File: config.mk
export PLATFORM = ihp-sg13g2
export DESIGN_NAME = serdes_rx_link
export DESIGN_NICKNAME = d
export VERILOG_FILES = /design/src/rtl/serdes_pkg.sv /design/src/rtl/serdes_rx_shifter.sv /design/src/rtl/serdes_rx_link.sv
export SDC_FILE = /design/constraint.sdc
export NUM_CORES = 1
export LEC_CHECK = 0
export BUFFER_PORTS_ARGS = -buffer_cell sg13g2_buf_4
export CAP_MARGIN = 5
export CORE_MARGIN = 25
export CORE_UTILIZATION = 30
export CTS_CLUSTER_SIZE = 5
export DETAILED_ROUTE_END_ITERATION = 7
export GPL_TIMING_DRIVEN = 0
export HOLD_SLACK_MARGIN = 0.06
export SLEW_MARGIN = 20
export SYNTH_ARGS = -nofsm -noshare
export SYNTH_HDL_FRONTEND = slang
export SYNTH_SLANG_ARGS = --single-unit
File: constraint.sdc
create_clock -name clk_i -period 2.6 [get_ports clk_i]
set_input_delay 0 -clock clk_i [delete_from_list [all_inputs] [get_ports clk_i]]
set_output_delay 0 -clock clk_i [all_outputs]
set_load 0.005 [all_outputs]
File: src/rtl/serdes_pkg.sv
// Shared types and helpers for the serial link receive path.
// Optional SERDES_RX_PARITY_EN adds one even-parity bit to every frame.
package serdes_pkg;

    typedef enum logic [1:0] {
        RX_IDLE,
        RX_SHIFT,
        RX_PARITY
    } rx_state_e;

    function automatic int rx_frame_len(input int data_width);
`ifdef SERDES_RX_PARITY_EN
        return data_width + 1;
`else
        return data_width;
`endif
    endfunction

endpackage

File: src/rtl/serdes_rx_shifter.sv
// Frame FSM and LSB-first shift register; flags a completed word combinationally on its final bit.
// SERDES_RX_PARITY_EN adds the PARITY state and the parity_err pulse.
module serdes_rx_shifter
    import serdes_pkg::*;
#(
    parameter int DATA_WIDTH = 8
) (
    input  logic                  clk,
    input  logic                  rst_n,
    input  logic                  serial_in,
    input  logic                  enable,
    input  logic                  start,
    output logic [DATA_WIDTH-1:0] word,
    output logic                  word_valid,
`ifdef SERDES_RX_PARITY_EN
    output logic                  parity_err,
`endif
    output logic                  abort
);

    localparam int CW = $clog2(rx_frame_len(DATA_WIDTH));

    rx_state_e             state_reg, state_next;
    logic [CW-1:0]         cnt_reg, cnt_next;
    logic [DATA_WIDTH-1:0] shreg_reg, shreg_next;
    logic                  abort_reg, abort_next;
    logic                  perr_reg, perr_next;
    logic [DATA_WIDTH-1:0] shifted;

    // Bits enter at the MSB so that after DATA_WIDTH shifts bit 0 sits at the LSB.
    assign shifted = {serial_in, shreg_reg[DATA_WIDTH-1:1]};

    always_ff @(posedge clk or negedge rst_n) begin
        if (!rst_n) begin
            state_reg <= RX_IDLE;
            cnt_reg   <= '0;
            shreg_reg <= '0;
            abort_reg <= 1'b0;
            perr_reg  <= 1'b0;
        end else begin
            state_reg <= state_next;
            cnt_reg   <= cnt_next;
            shreg_reg <= shreg_next;
            abort_reg <= abort_next;
            perr_reg  <= perr_next;
        end
    end

    always_comb begin
        state_next = state_reg;
        cnt_next   = cnt_reg;
        shreg_next = shreg_reg;
        abort_next = 1'b0;
        perr_next  = 1'b0;
        word       = shreg_reg;
        word_valid = 1'b0;
        case (state_reg)
            RX_IDLE: begin
                if (enable && start) begin
                    shreg_next = shifted;
                    cnt_next   = CW'(1);
                    state_next = RX_SHIFT;
                end
            end
            RX_SHIFT: begin
                if (enable && start) begin
                    abort_next = 1'b1;
                    shreg_next = shifted;
                    cnt_next   = CW'(1);
                end else if (enable) begin
                    shreg_next = shifted;
                    cnt_next   = cnt_reg + CW'(1);
                    if (cnt_reg == CW'(DATA_WIDTH - 1)) begin
                        cnt_next = '0;
`ifdef SERDES_RX_PARITY_EN
                        state_next = RX_PARITY;
`else
                        word       = shifted;
                        word_valid = 1'b1;
                        state_next = RX_IDLE;
`endif
                    end
                end
            end
`ifdef SERDES_RX_PARITY_EN
            RX_PARITY: begin
                if (enable && start) begin
                    abort_next = 1'b1;
                    shreg_next = shifted;
                    cnt_next   = CW'(1);
                    state_next = RX_SHIFT;
                end else if (enable) begin
                    // Even parity: the parity bit equals the XOR of the data bits.
                    if (serial_in == ^shreg_reg) begin
                        word_valid = 1'b1;
                    end else begin
                        perr_next = 1'b1;
                    end
                    state_next = RX_IDLE;
                end
            end
`endif
            default: state_next = RX_IDLE;
        endcase
    end

    assign abort = abort_reg;
`ifdef SERDES_RX_PARITY_EN
    assign parity_err = perr_reg;
`else
    logic unused_perr;
    assign unused_perr = perr_reg;
`endif

endmodule

File: src/rtl/serdes_rx_link.sv
// Serial link receiver: shifter front end plus ring buffer with valid/ready output and drop accounting.
// SERDES_RX_PARITY_EN adds the parity_err_o port and parity-checked frames.
module serdes_rx_link
    import serdes_pkg::*;
#(
    parameter int DATA_WIDTH    = 8,
    parameter int RX_FIFO_DEPTH = 4,
    parameter int CNT_WIDTH     = 8
) (
    input  logic                  clk_i,
    input  logic                  rst_n_i,
    input  logic                  serial_in_i,
    input  logic                  enable_i,
    input  logic                  start_i,
    output logic [DATA_WIDTH-1:0] parallel_out_o,
    output logic                  valid_o,
    input  logic                  ready_i,
    output logic                  overflow_o,
    output logic                  abort_o,
    output logic [CNT_WIDTH-1:0]  drop_count_o,
    output logic                  fifo_full_o,
`ifdef SERDES_RX_PARITY_EN
    output logic                  parity_err_o,
`endif
    output logic                  fifo_empty_o
);

    localparam int AW = $clog2(RX_FIFO_DEPTH);
    localparam logic [AW:0] PTR_ONE = {{AW{1'b0}}, 1'b1};

    logic [DATA_WIDTH-1:0] word;
    logic                  word_valid;
    logic [DATA_WIDTH-1:0] mem [RX_FIFO_DEPTH];
    logic [AW:0]           wr_ptr_reg, rd_ptr_reg;
    logic [CNT_WIDTH-1:0]  drop_cnt_reg;
    logic                  overflow_reg;
    logic                  full, empty, pop, wr_en, drop;

    serdes_rx_shifter #(
        .DATA_WIDTH(DATA_WIDTH)
    ) u_shifter (
        .clk        (clk_i),
        .rst_n      (rst_n_i),
        .serial_in  (serial_in_i),
        .enable     (enable_i),
        .start      (start_i),
        .word       (word),
        .word_valid (word_valid),
`ifdef SERDES_RX_PARITY_EN
        .parity_err (parity_err_o),
`endif
        .abort      (abort_o)
    );

    assign empty = (wr_ptr_reg == rd_ptr_reg);
    assign full  = (wr_ptr_reg[AW] != rd_ptr_reg[AW]) &&
                   (wr_ptr_reg[AW-1:0] == rd_ptr_reg[AW-1:0]);
    assign pop   = !empty && ready_i;
    // A same-cycle pop frees the slot the incoming word needs.
    assign wr_en = word_valid && (!full || pop);
    assign drop  = word_valid && full && !pop;

    always_ff @(posedge clk_i or negedge rst_n_i) begin
        if (!rst_n_i) begin
            for (int i = 0; i < RX_FIFO_DEPTH; i++) begin
                mem[i] <= '0;
            end
        end else if (wr_en) begin
            mem[wr_ptr_reg[AW-1:0]] <= word;
        end
    end

    always_ff @(posedge clk_i or negedge rst_n_i) begin
        if (!rst_n_i) begin
            wr_ptr_reg   <= '0;
            rd_ptr_reg   <= '0;
            drop_cnt_reg <= '0;
            overflow_reg <= 1'b0;
        end else begin
            overflow_reg <= drop;
            if (wr_en) begin
                wr_ptr_reg <= wr_ptr_reg + PTR_ONE;
            end
            if (pop) begin
                rd_ptr_reg <= rd_ptr_reg + PTR_ONE;
            end
            if (drop && (drop_cnt_reg != '1)) begin
                drop_cnt_reg <= drop_cnt_reg + CNT_WIDTH'(1);
            end
        end
    end

    assign parallel_out_o = mem[rd_ptr_reg[AW-1:0]];
    assign valid_o        = !empty;
    assign overflow_o     = overflow_reg;
    assign drop_count_o   = drop_cnt_reg;
    assign fifo_full_o    = full;
    assign fifo_empty_o   = empty;

endmodule

File: ihp-sg13g2_excerpts/config.mk
# Some lines of ihp-sg13g2/config.mk
# A value set with ?= is a default, which the design's own settings replace.
export DONT_USE_CELLS += \
sg13g2_lgcp_1 \
sg13g2_sighold \
sg13g2_slgcp_1 \
sg13g2_dfrbp_2
export IO_PLACER_V ?= Metal2
export IO_PLACER_H ?= Metal3
export CORE_MARGIN ?= 17.5
export PLACE_DENSITY ?= 0.65
export MIN_ROUTING_LAYER    ?= Metal2
export MAX_ROUTING_LAYER    ?= Metal5
File: ihp-sg13g2_excerpts/tech.lef
# Some lines of ihp-sg13g2/lef/sg13g2_tech.lef
LAYER Metal1
  TYPE ROUTING ;
  DIRECTION HORIZONTAL ;
  PITCH 0.42 ;
  WIDTH 0.16 ;
END Metal1
LAYER Metal2
  TYPE ROUTING ;
  DIRECTION VERTICAL ;
  PITCH 0.48 ;
  WIDTH 0.20 ;
END Metal2
LAYER Metal3
  TYPE ROUTING ;
  DIRECTION HORIZONTAL ;
  PITCH 0.42 ;
  WIDTH 0.20 ;
END Metal3
LAYER Metal4
  TYPE ROUTING ;
  DIRECTION VERTICAL ;
  PITCH 0.48 ;
  WIDTH 0.20 ;
END Metal4
LAYER Metal5
  TYPE ROUTING ;
  DIRECTION HORIZONTAL ;
  PITCH 0.42 ;
  WIDTH 0.20 ;
END Metal5
# Some lines of ihp-sg13g2/lef/sg13g2_stdcell.lef
SITE CoreSite
  CLASS CORE ;
  SIZE 0.48 BY 3.78 ;
END CoreSite
File: ihp-sg13g2_excerpts/setRC.tcl
# Some lines of ihp-sg13g2/setRC.tcl
# kohm/um and pF/um, for estimates until the routed wires are extracted.
set_layer_rc -layer Metal2 -resistance 2.53519E-03 -capacitance 1.69121E-04
set_layer_rc -layer Metal3 -resistance 1.54329E-03 -capacitance 1.82832E-04
set_layer_rc -layer Metal4 -resistance 6.31424E-04 -capacitance 1.66454E-04
set_layer_rc -layer Metal5 -resistance 6.84051E-04 -capacitance 8.57431E-05
set_wire_rc -signal -resistance 2.07259E-03 -capacitance 1.73072E-04
set_wire_rc -clock -resistance 2.48603E-03 -capacitance 1.44812E-04
File: ihp-sg13g2_excerpts/cells.lib
/* Excerpt of the cell library that the flow read, with its values unchanged. Cells: for some kinds
   of gate, the type with the most total area after synthesis of run 1. Some cells of the worst
   setup path after synthesis of run 1 are included. Some of that path's arcs have their delay
   table, with only the index points near the path's slews and loads. Where several tables fit an
   arc's edges, the slowest sets its delay; tables that set no delay on this path are left out.
   Other cells, attributes and tables are omitted. */
/* ihp-sg13g2/lib/sg13g2_stdcell_typ_1p20V_25C.lib */
library (sg13g2_stdcell_typ_1p20V_25C) {
  delay_model : table_lookup;
  capacitive_load_unit (1,pf);
  leakage_power_unit : "1pW";
  time_unit : "1ns";
  voltage_unit : "1V";
  nom_temperature : 25;
  nom_voltage : 1.2;
  operating_conditions (sg13g2_stdcell_typ_1p20V_25C) {
    process : 1;
    temperature : 25;
    voltage : 1.2;
  }
  lu_table_template (TIMING_DELAY_7x7ds1) {
    variable_1 : input_net_transition;
    variable_2 : total_output_net_capacitance;
  }
  cell (sg13g2_buf_4) {
    area : 14.5152;
    pin (X) {
      direction : "output";
      function : "A";
      timing () {
        related_pin : "A";
        timing_sense : positive_unate;
        timing_type : combinational;
        cell_fall (TIMING_DELAY_7x7ds1) {
          index_1 ("0.0966, 0.174");
          index_2 ("0.001, 0.0936");
          values ( \
            "0.0998451, 0.165055", \
            "0.124525, 0.191821" \
          );
        }
      }
    }
    pin (A) {
      direction : "input";
      capacitance : 0.00370215;
    }
  }
  cell (sg13g2_dfrbpq_1) {
    area : 48.9888;
    cell_leakage_power : 510.516;
    pin (Q) {
      direction : "output";
      function : "IQ";
      timing () {
        related_pin : "CLK";
        timing_sense : non_unate;
        timing_type : rising_edge;
        cell_rise (TIMING_DELAY_7x7ds1) {
          index_1 ("0.0186, 0.0966");
          index_2 ("0.001, 0.0234");
          values ( \
            "0.156312, 0.221556", \
            "0.193883, 0.259702" \
          );
        }
      }
    }
    pin (CLK) {
      direction : "input";
      capacitance : 0.00276968;
    }
    pin (D) {
      direction : "input";
      capacitance : 0.00141962;
    }
    pin (RESET_B) {
      direction : "input";
      capacitance : 0.00508666;
    }
    ff (IQ,IQN) {
      clear : "RESET_B'";
      clocked_on : "CLK";
      next_state : "D";
    }
  }
  cell (sg13g2_mux2_1) {
    area : 18.144;
    cell_leakage_power : 246.339;
    pin (X) {
      direction : "output";
      function : "(!S*A0)+(S*A1)";
      timing () {
        related_pin : "S";
        timing_sense : negative_unate;
        timing_type : combinational;
        when : "(A0 * !A1)";
        cell_fall (TIMING_DELAY_7x7ds1) {
          index_1 ("0.3294, 0.6408");
          index_2 ("0.001, 0.0234");
          values ( \
            "0.223782, 0.289763", \
            "0.268417, 0.334422" \
          );
        }
      }
    }
    pin (A0) {
      direction : "input";
      capacitance : 0.00278055;
    }
    pin (A1) {
      direction : "input";
      capacitance : 0.00288461;
    }
    pin (S) {
      direction : "input";
      capacitance : 0.00505031;
    }
  }
  cell (sg13g2_nand4_1) {
    area : 10.8864;
    cell_leakage_power : 91.5718;
    pin (Y) {
      direction : "output";
      function : "!(A*B*C*D)";
      timing () {
        related_pin : "D";
        timing_sense : negative_unate;
        timing_type : combinational;
        cell_fall (TIMING_DELAY_7x7ds1) {
          index_1 ("0.0186, 0.0966");
          index_2 ("0.001, 0.0234");
          values ( \
            "0.0829563, 0.26089", \
            "0.108794, 0.289985" \
          );
        }
      }
    }
    pin (A) {
      direction : "input";
      capacitance : 0.00287103;
    }
    pin (B) {
      direction : "input";
      capacitance : 0.00301034;
    }
    pin (C) {
      direction : "input";
      capacitance : 0.00302907;
    }
    pin (D) {
      direction : "input";
      capacitance : 0.00299934;
    }
  }
  cell (sg13g2_nor4_2) {
    area : 21.7728;
    cell_leakage_power : 199.535;
    pin (Y) {
      direction : "output";
      function : "!(A+B+C+D)";
      timing () {
        related_pin : "C";
        timing_sense : negative_unate;
        timing_type : combinational;
        cell_rise (TIMING_DELAY_7x7ds1) {
          index_1 ("0.0186, 0.0966, 0.174");
          index_2 ("0.001, 0.0468, 0.078");
          values ( \
            "0.0914896, 0.366506, 0.550948", \
            "0.115165, 0.392629, 0.577629", \
            "0.13108, 0.416917, 0.602156" \
          );
        }
      }
    }
    pin (A) {
      direction : "input";
      capacitance : 0.00575888;
    }
    pin (B) {
      direction : "input";
      capacitance : 0.00571716;
    }
    pin (C) {
      direction : "input";
      capacitance : 0.00567206;
    }
    pin (D) {
      direction : "input";
      capacitance : 0.00553397;
    }
  }
  cell (sg13g2_xnor2_1) {
    area : 14.5152;
    cell_leakage_power : 194.767;
    pin (Y) {
      direction : "output";
      function : "!(A^B)";
    }
    pin (A) {
      direction : "input";
      capacitance : 0.00562179;
    }
    pin (B) {
      direction : "input";
      capacitance : 0.00508831;
    }
  }
}
The excerpt's cells in the synthesized netlist of run 1
Cells by type: dfrbpq_1 (number 60, area of all instances 2939.3 µm²); mux2_1 (number 49, area of all instances 889.1 µm²); xnor2_1 (number 11, area of all instances 159.7 µm²); nand4_1 (number 8, area of all instances 87.1 µm²); nor4_2 (number 3, area of all instances 65.3 µm²); buf_4 (number 1, area of all instances 14.5 µm²); other types (19) (number 67, area of all instances 863.6 µm²); total (number 199, area of all instances 5018.6 µm²).

Cell delays on the worst setup path before layout of run 1
OpenSTA, ideal clock, no wires.

Path type: register -> register. Clock arrival at the launching flip-flop: 0.0000 ns.

Arc by arc: dfrbpq_1 (arc CLK to Q, transitions rise to rise, input slew 0.0000 ns, fanout 5, load 0.0145 pF, arc delay 0.1867 ns, output arrival 0.1867 ns); and2_1 (arc A to X, transitions rise to rise, input slew 0.0691 ns, fanout 5, load 0.0154 pF, arc delay 0.1319 ns, output arrival 0.3186 ns); nand4_1 (arc D to Y, transitions rise to fall, input slew 0.0753 ns, fanout 3, load 0.0116 pF, arc delay 0.1871 ns, output arrival 0.5057 ns); buf_4 (arc A to X, transitions fall to fall, input slew 0.1664 ns, fanout 10, load 0.0474 pF, arc delay 0.1557 ns, output arrival 0.6614 ns); nor4_2 (arc C to Y, transitions fall to rise, input slew 0.0544 ns, fanout 8, load 0.0408 pF, arc delay 0.3422 ns, output arrival 1.0035 ns); mux2_1 (arc S to X, transitions rise to fall, input slew 0.3953 ns, fanout 1, load 0.0014 pF, arc delay 0.2345 ns, output arrival 1.2380 ns).

Arrival: 1.2380 ns. Data required time: 2.4779 ns. Setup slack: 1.2399 ns.

==> results of run 1 <==
==> through the flow <==
step,setup WS (ns),hold slack (ns),cells,area [µm²],utilization (%)
4_1_cts,0.692,0.222,269,6030,37.6
3_3_place_gp,0.915,0.188,225,5400,33.6
6_report,0.743,0.235,269,6030,37.6
2_1_floorplan,1.24,0.0813,199,5020,-
5_1_grt,0.567,0.217,269,6030,37.6
3_5_place_dp,0.703,0.185,242,5520,34.4
==> cell type report <==
| cell class | instances | area (µm²) |
|---|---|---|
| Clock inverter | 4 | 21.8 |
| Multi-Input combinational cell | 120 | 1950 |
| Timing Repair Buffer | 49 | 599 |
| Sequential cell | 60 | 2940 |
| Buffer | 9 | 76.2 |
| Fill cell | 985 | 10000 |
| Clock buffer | 17 | 392 |
| Inverter | 10 | 54.4 |
==> per-layer routing <==
layer | wire length (µm) | track usage [%] | vias to the layer above | part of all wire (%)
Metal5 | 0 | 0 | - | 0
Metal1 | - | - | 918 | -
Metal4 | 36 | 0 | 0 | 0.46
Metal3 | 3750 | 6.39 | 9 | 48
Metal2 | 3980 | 8.25 | 743 | 51
==> worst max-delay path: stages (launching register included) <==
cell and delay, ns:
dfrbpq_1 0.22, and2_1 0.15, nand4_1 0.26, buf_4 0.15, buf_1 0.18, nor4_2 0.52
mux2_1 0.27
==> layout by cell type, fill, tap and decap left out, drive strengths merged, types with 3 or more instances in the layout <==
cell type,Yosys,layout
and2,3,3
and3,5,5
buf,9,69
dfrbpq,60,60
dlygate4sd3,0,6
inv,10,14
mux2,52,52
mux4,8,8
nand2,6,6
nand3,5,5
nand4,8,8
nor4,3,3
o21ai,7,7
xnor2,11,11
==> logic make-up after synthesis <==
| family | after synthesis | share of synthesized area, % |
|---|---|---|
| AOI/OAI and AO/OA | 10 | 1.88 |
| xor gates and xnor gates | 12 | 3.47 |
| buffers and inverters | 19 | 2.60 |
| DFF | 60 | 58.6 |
| muxes | 60 | 25.0 |
| and+or+nand+nor | 38 | 8.50 |
==> how the worst max path moves through the flow <==
| stage | startpoint | slack (ns) | end |
|---|---|---|---|
| floorplan | u_shifter.state_reg[0] | 1.24 | mem[16] |
| global placement | u_shifter.state_reg[0] | 0.91 | mem[24] |
| detailed placement | u_shifter.state_reg[0] | 0.70 | mem[17] |
| CTS | u_shifter.state_reg[0] | 0.69 | mem[17] |
| global route | u_shifter.state_reg[0] | 0.57 | mem[29] |
| finish | u_shifter.state_reg[0] | 0.74 | mem[26] |
==> power by group through the flow <==
stage / combinational, mW / clock, mW / sequential (mW)
3_3_place_gp: 0.580 / 0 / 1.60
6_report: 0.607 / 0.724 / 1.59
5_1_grt: 0.662 / 0.782 / 1.61
2_1_floorplan: 0.427 / 0 / 1.57
3_5_place_dp: 0.603 / 0 / 1.60
4_1_cts: 0.617 / 0.742 / 1.59
==> timing repair <==
action / in CTS / in global routing
setup buffers: 0 / 0
hold buffers: 6 / 0
endpoints found under the setup margin: 0 / 0
resized for setup: 0 / 0
endpoints found under the hold margin: 17 / 0
==> results.sh, run 1 <==
export IMPL_outcome="finished with violations"
export IMPL_violations="fanout limit"
export IMPL_peakVddDrop_mv=3.86
export IMPL_cp_max_fo=8
export IMPL_seqPwrFrac_pct=54.4
export IMPL_die_h_um=179
export IMPL_grt_usage_pct=3.62
export IMPL_cts_root_buf="buf_4"
export IMPL_drive_gt1_share_pct=19.7
export IMPL_synth_distinct_cells=25
export IMPL_setup_tns_ns=0
export IMPL_wirelength_um=7770
export IMPL_drv_fanout=1
export IMPL_synth_common_cells="dfrbpq_1, mux2_1, xnor2_1, inv_1"
export IMPL_drc=0
export IMPL_gp_congestion=0.464
export IMPL_synth_most_common_cell="dfrbpq_1"
export IMPL_htreeDepth=4
export IMPL_die_width_um=179
export IMPL_r2r_cells=6
export IMPL_worstMarginPinSlew_ns=0.574
export IMPL_min_period_ns=1.86
export IMPL_yosysWarnings=1
export IMPL_netSwitchingPower_uw=575
export IMPL_antenna_found_initial=0
export IMPL_grt_max_degree=17
export IMPL_fin_crit_sh_pct=71.4
export IMPL_drt_initial_drc_count=43
export IMPL_n_tap_cell=0
export IMPL_syn_nets=205
export IMPL_synth_top_area_share_pct=58.6
export IMPL_syn2layout_area_growth_pct=20.2
export IMPL_path_class="reg -> reg"
export IMPL_synth_ff_type="dfrbpq_1"
export IMPL_r2r_start="u_shifter.state_reg[0]"
export IMPL_ys_ff_latch=60
export IMPL_grt_pass1_vias=1904
export IMPL_pwr_share_comb_pct=20.8
export IMPL_netlist_instances=199
export IMPL_hold_depth=3
export IMPL_p_total_mw=2.92
export IMPL_p_leak_nw=665
export IMPL_cts_sinks=60
export IMPL_power_density_nw_per_um2=484
export IMPL_design_die_area_um2=32200
export IMPL_clockBufferDepth=2
export IMPL_synthTopCellsByArea="dfrbpq_1, mux2_1, mux4_1"
export IMPL_cts_buffers=17
export IMPL_core_area_um2=16000
export IMPL_ys_seq_area_share_pct=58.6
export IMPL_yosysTopAreaCell="dfrbpq_1"
export IMPL_hold_viol_final=0
export IMPL_clockPowerShare_pct=24.8
export IMPL_final_nets=273
export IMPL_overflow=0
export IMPL_finClkSkew_ns=0.00268
export IMPL_viasPerCell=6.21
export IMPL_initial_core_util_pct=31.3
export IMPL_setup_violations_final=0
export IMPL_sw_frac_of_total_pct=19.7
export IMPL_crit_path_start_kind="register"
export IMPL_crit_path_end_kind="register"
export IMPL_fmax_mhz=538
export IMPL_hp_start="enable_i"
export IMPL_max_slew_margin_pct=77.1
export IMPL_p_int_mw=2.34
export IMPL_synth_avg_cell_area_um2=25.2
export IMPL_rows=33
export IMPL_wl_per_cell_um=28.9
export IMPL_grt_pass1_wl_um=12400
export IMPL_portBuffers=26
export IMPL_firstDrtPassIters=4
export IMPL_cts_tree="built"
export IMPL_slew_violations=0
export IMPL_crit_required_ns=2.81
export IMPL_rrSetupSlack_ns=0.74
export IMPL_cap_violations=0
export IMPL_whs_endpoint="u_shifter.abort"
export IMPL_reg2reg_to="mem[26]"
export IMPL_netlist_area_um2=5020
export IMPL_rsz0062_at_grt="false"
export IMPL_path_clk_slew_ns=0.03
export IMPL_largest_register_ffs=32
export IMPL_hpwl_um=5760
export IMPL_num_vias=1670
export IMPL_diodes=0
export IMPL_arrival_ns=2.07
export IMPL_clk_latency_ns=0.33
export IMPL_postRouteAntennaNets=0
export IMPL_holdCritPathClass="in -> reg"
export IMPL_ioPinCount=27
Power figures use the tool's default switching activity.
==> run 2, diff against run 1 <==
clock period = 1.6 ns   (was 2.6 ns; I/O delays follow)
==> run 2 against run 1 <==
First-iteration DRC count increased by 21%. Sequential cell count unchanged. Total power increased by 63%. Global-route usage about the same. The flow still finishes with violations (fanout limit). Register-to-register slack got worse by 0.62 ns.
==> results.sh, run 2 (same netlist as run 1, synthesis figures left out) <==
export IMPL_htreeDepth=4
export IMPL_firstDrtPassIters=3
export IMPL_drt_initial_drc_count=52
export IMPL_crit_required_ns=1.60
export IMPL_final_cell_count_no_fill=273
export IMPL_place_area_um2=5520
export IMPL_holdCritPathClass="in -> reg"
export IMPL_path_class="reg -> out"
export IMPL_power_density_nw_per_um2=779
export IMPL_wirelength_um=7810
export IMPL_initial_core_util_pct=31.3
export IMPL_grt_pass1_wl_um=12400
export IMPL_gp_congestion=0.464
export IMPL_crit_path_start_kind="register"
export IMPL_path_clk_slew_ns=0.03
export IMPL_peakVddDrop_mv=6.23
export IMPL_outcome="finished with violations"
export IMPL_place_inst=242
export IMPL_viasPerCell=6.14
export IMPL_worstSetupEndpoint="parallel_out_o[2]"
export IMPL_setup_violations_final=0
export IMPL_hpwl_um=5760
export IMPL_pwr_share_comb_pct=20.9
export IMPL_sw_frac_of_total_pct=19.7
export IMPL_reg2reg_to="mem[26]"
export IMPL_drive_gt1_share_pct=22.0
export IMPL_n_tap_cell=0
export IMPL_p_int_mw=3.81
export IMPL_ioPinCount=27
export IMPL_slew_violations=0
export IMPL_seqPwrFrac_pct=54.4
export IMPL_overflow=0
export IMPL_grt_max_degree=17
export IMPL_clockPowerShare_pct=24.8
export IMPL_arrival_ns=1.47
export IMPL_largest_register_ffs=32
export IMPL_finalInstanceArea_um2=6090
export IMPL_design_die_area_um2=32200
export IMPL_postRouteAntennaNets=0
export IMPL_clk_latency_ns=0.33
export IMPL_fillers=981
export IMPL_wl_metal2_um=4040
export IMPL_cts_sinks=60
export IMPL_final_cell_mix="dfrbpq_1, mux2_1, buf_4, buf_1, buf_8"
export IMPL_syn2layout_area_growth_pct=21.4
export IMPL_p_total_mw=4.74
export IMPL_cap_violations=0
export IMPL_antenna_found_initial=0
export IMPL_fin_crit_sh_pct=92.1
export IMPL_grt_usage_pct=3.63
export IMPL_cp_startpoint="rd_ptr_reg[0]"
export IMPL_drc=0
export IMPL_cp_max_fo=8
export IMPL_finClkSkew_ns=0.00264
export IMPL_layout_commonest_cell="dfrbpq_1"
export IMPL_wl_metal4_um=25
export IMPL_grt_pass1_vias=1907
export IMPL_rrSetupSlack_ns=0.13
export IMPL_drv_fanout=1
export IMPL_max_slew_margin_pct=77.4
export IMPL_rsz0062_at_grt="false"
export IMPL_violations="fanout limit"
export IMPL_multi_input_area_um2=1950
export IMPL_clockBufferDepth=2
export IMPL_worstMarginPinSlew_ns=0.566
export IMPL_core_area_um2=16000
export IMPL_netSwitchingPower_uw=933
export IMPL_rows=33
export IMPL_cts_buffers=17
export IMPL_cts_root_buf="buf_4"
export IMPL_crit_path_end_kind="primary output"
export IMPL_final_nets=277
export IMPL_die_h_um=179
export IMPL_min_period_ns=1.47
export IMPL_r2r_cells=8
export IMPL_num_vias=1677
export IMPL_portBuffers=26
export IMPL_seq_area_um2=2940
export IMPL_wl_metal3_um=3750
export IMPL_fmax_mhz=678
export IMPL_hold_ws_ns=0.235
export IMPL_top_layer="Metal4"
export IMPL_cts_tree="built"
export IMPL_r2r_start="u_shifter.state_reg[0]"
export IMPL_diodes=0
export IMPL_wl_per_cell_um=28.6
export IMPL_p_leak_nw=662
export IMPL_hold_viol_final=0
export IMPL_die_width_um=179
[run 2: area by class of cell]
class                           instances  area share, %
Buffer                                  9           1.28
Clock buffer                           17           6.43
Clock inverter                          4          0.357
Multi-Input combinational cell        120           32.0
Sequential cell                        60           48.2
Inverter                               10          0.893
Timing Repair Buffer                   53           10.8
[run 2: power by group through the flow]
stage / clock [mW] / sequential [mW] / combinational [mW]
after floorplan: 0 / 2.56 / 0.695
after global placement: 0 / 2.59 / 0.943
after detailed placement: 0 / 2.60 / 0.981
after CTS: 1.21 / 2.58 / 1.00
after global routing: 1.27 / 2.61 / 1.08
final: 1.18 / 2.58 / 0.990
[run 2: metrics by stage]
stage               utilization, %  worst slack [ns]  setup TNS (ns)
floorplan                        -             0.240               0
global placement              33.6           -0.0855           -1.32
detailed placement            34.4            -0.297           -4.56
CTS                           37.8           0.00602               0
global route                  38.0            0.0156               0
finish                        38.0             0.126               0
[run 2: worst min path at each step]
stage                           endpoint  slack, ns  cells after the start     start
finish                   u_shifter.abort       0.23                      3  enable_i
global route             u_shifter.abort       0.22                      3  enable_i
CTS                      u_shifter.abort       0.22                      3  enable_i
detailed placement  u_shifter.cnt_reg[2]       0.19                      2   start_i
global placement    u_shifter.cnt_reg[2]       0.19                      2   start_i
floorplan           u_shifter.cnt_reg[2]       0.08                      1   start_i
[run 2: timing repair]
| action | 4_1_cts | 5_1_grt |
|---|---|---|
| resized for setup | 0 | 3 |
| pin swaps | 2 | 4 |
| hold endpoints to repair | 17 | 0 |
| setup buffers | 3 | 1 |
| endpoints found under the setup margin | 16 | 31 |
| hold buffers | 6 | 0 |
[run 2: metal layers]
layer,vias to the layer above,GRT usage (%)
Metal1,927,-
Metal2,744,8.30
Metal3,6,6.39
Metal4,0,0
Metal5,-,0
[run 2: worst max-delay path, stage by stage (launching register included)]
cell	delay, ns
dfrbpq_1	0.17
buf_2	0.09
buf_1	0.10
buf_1	0.35
mux4_1	0.34
buf_4	0.09
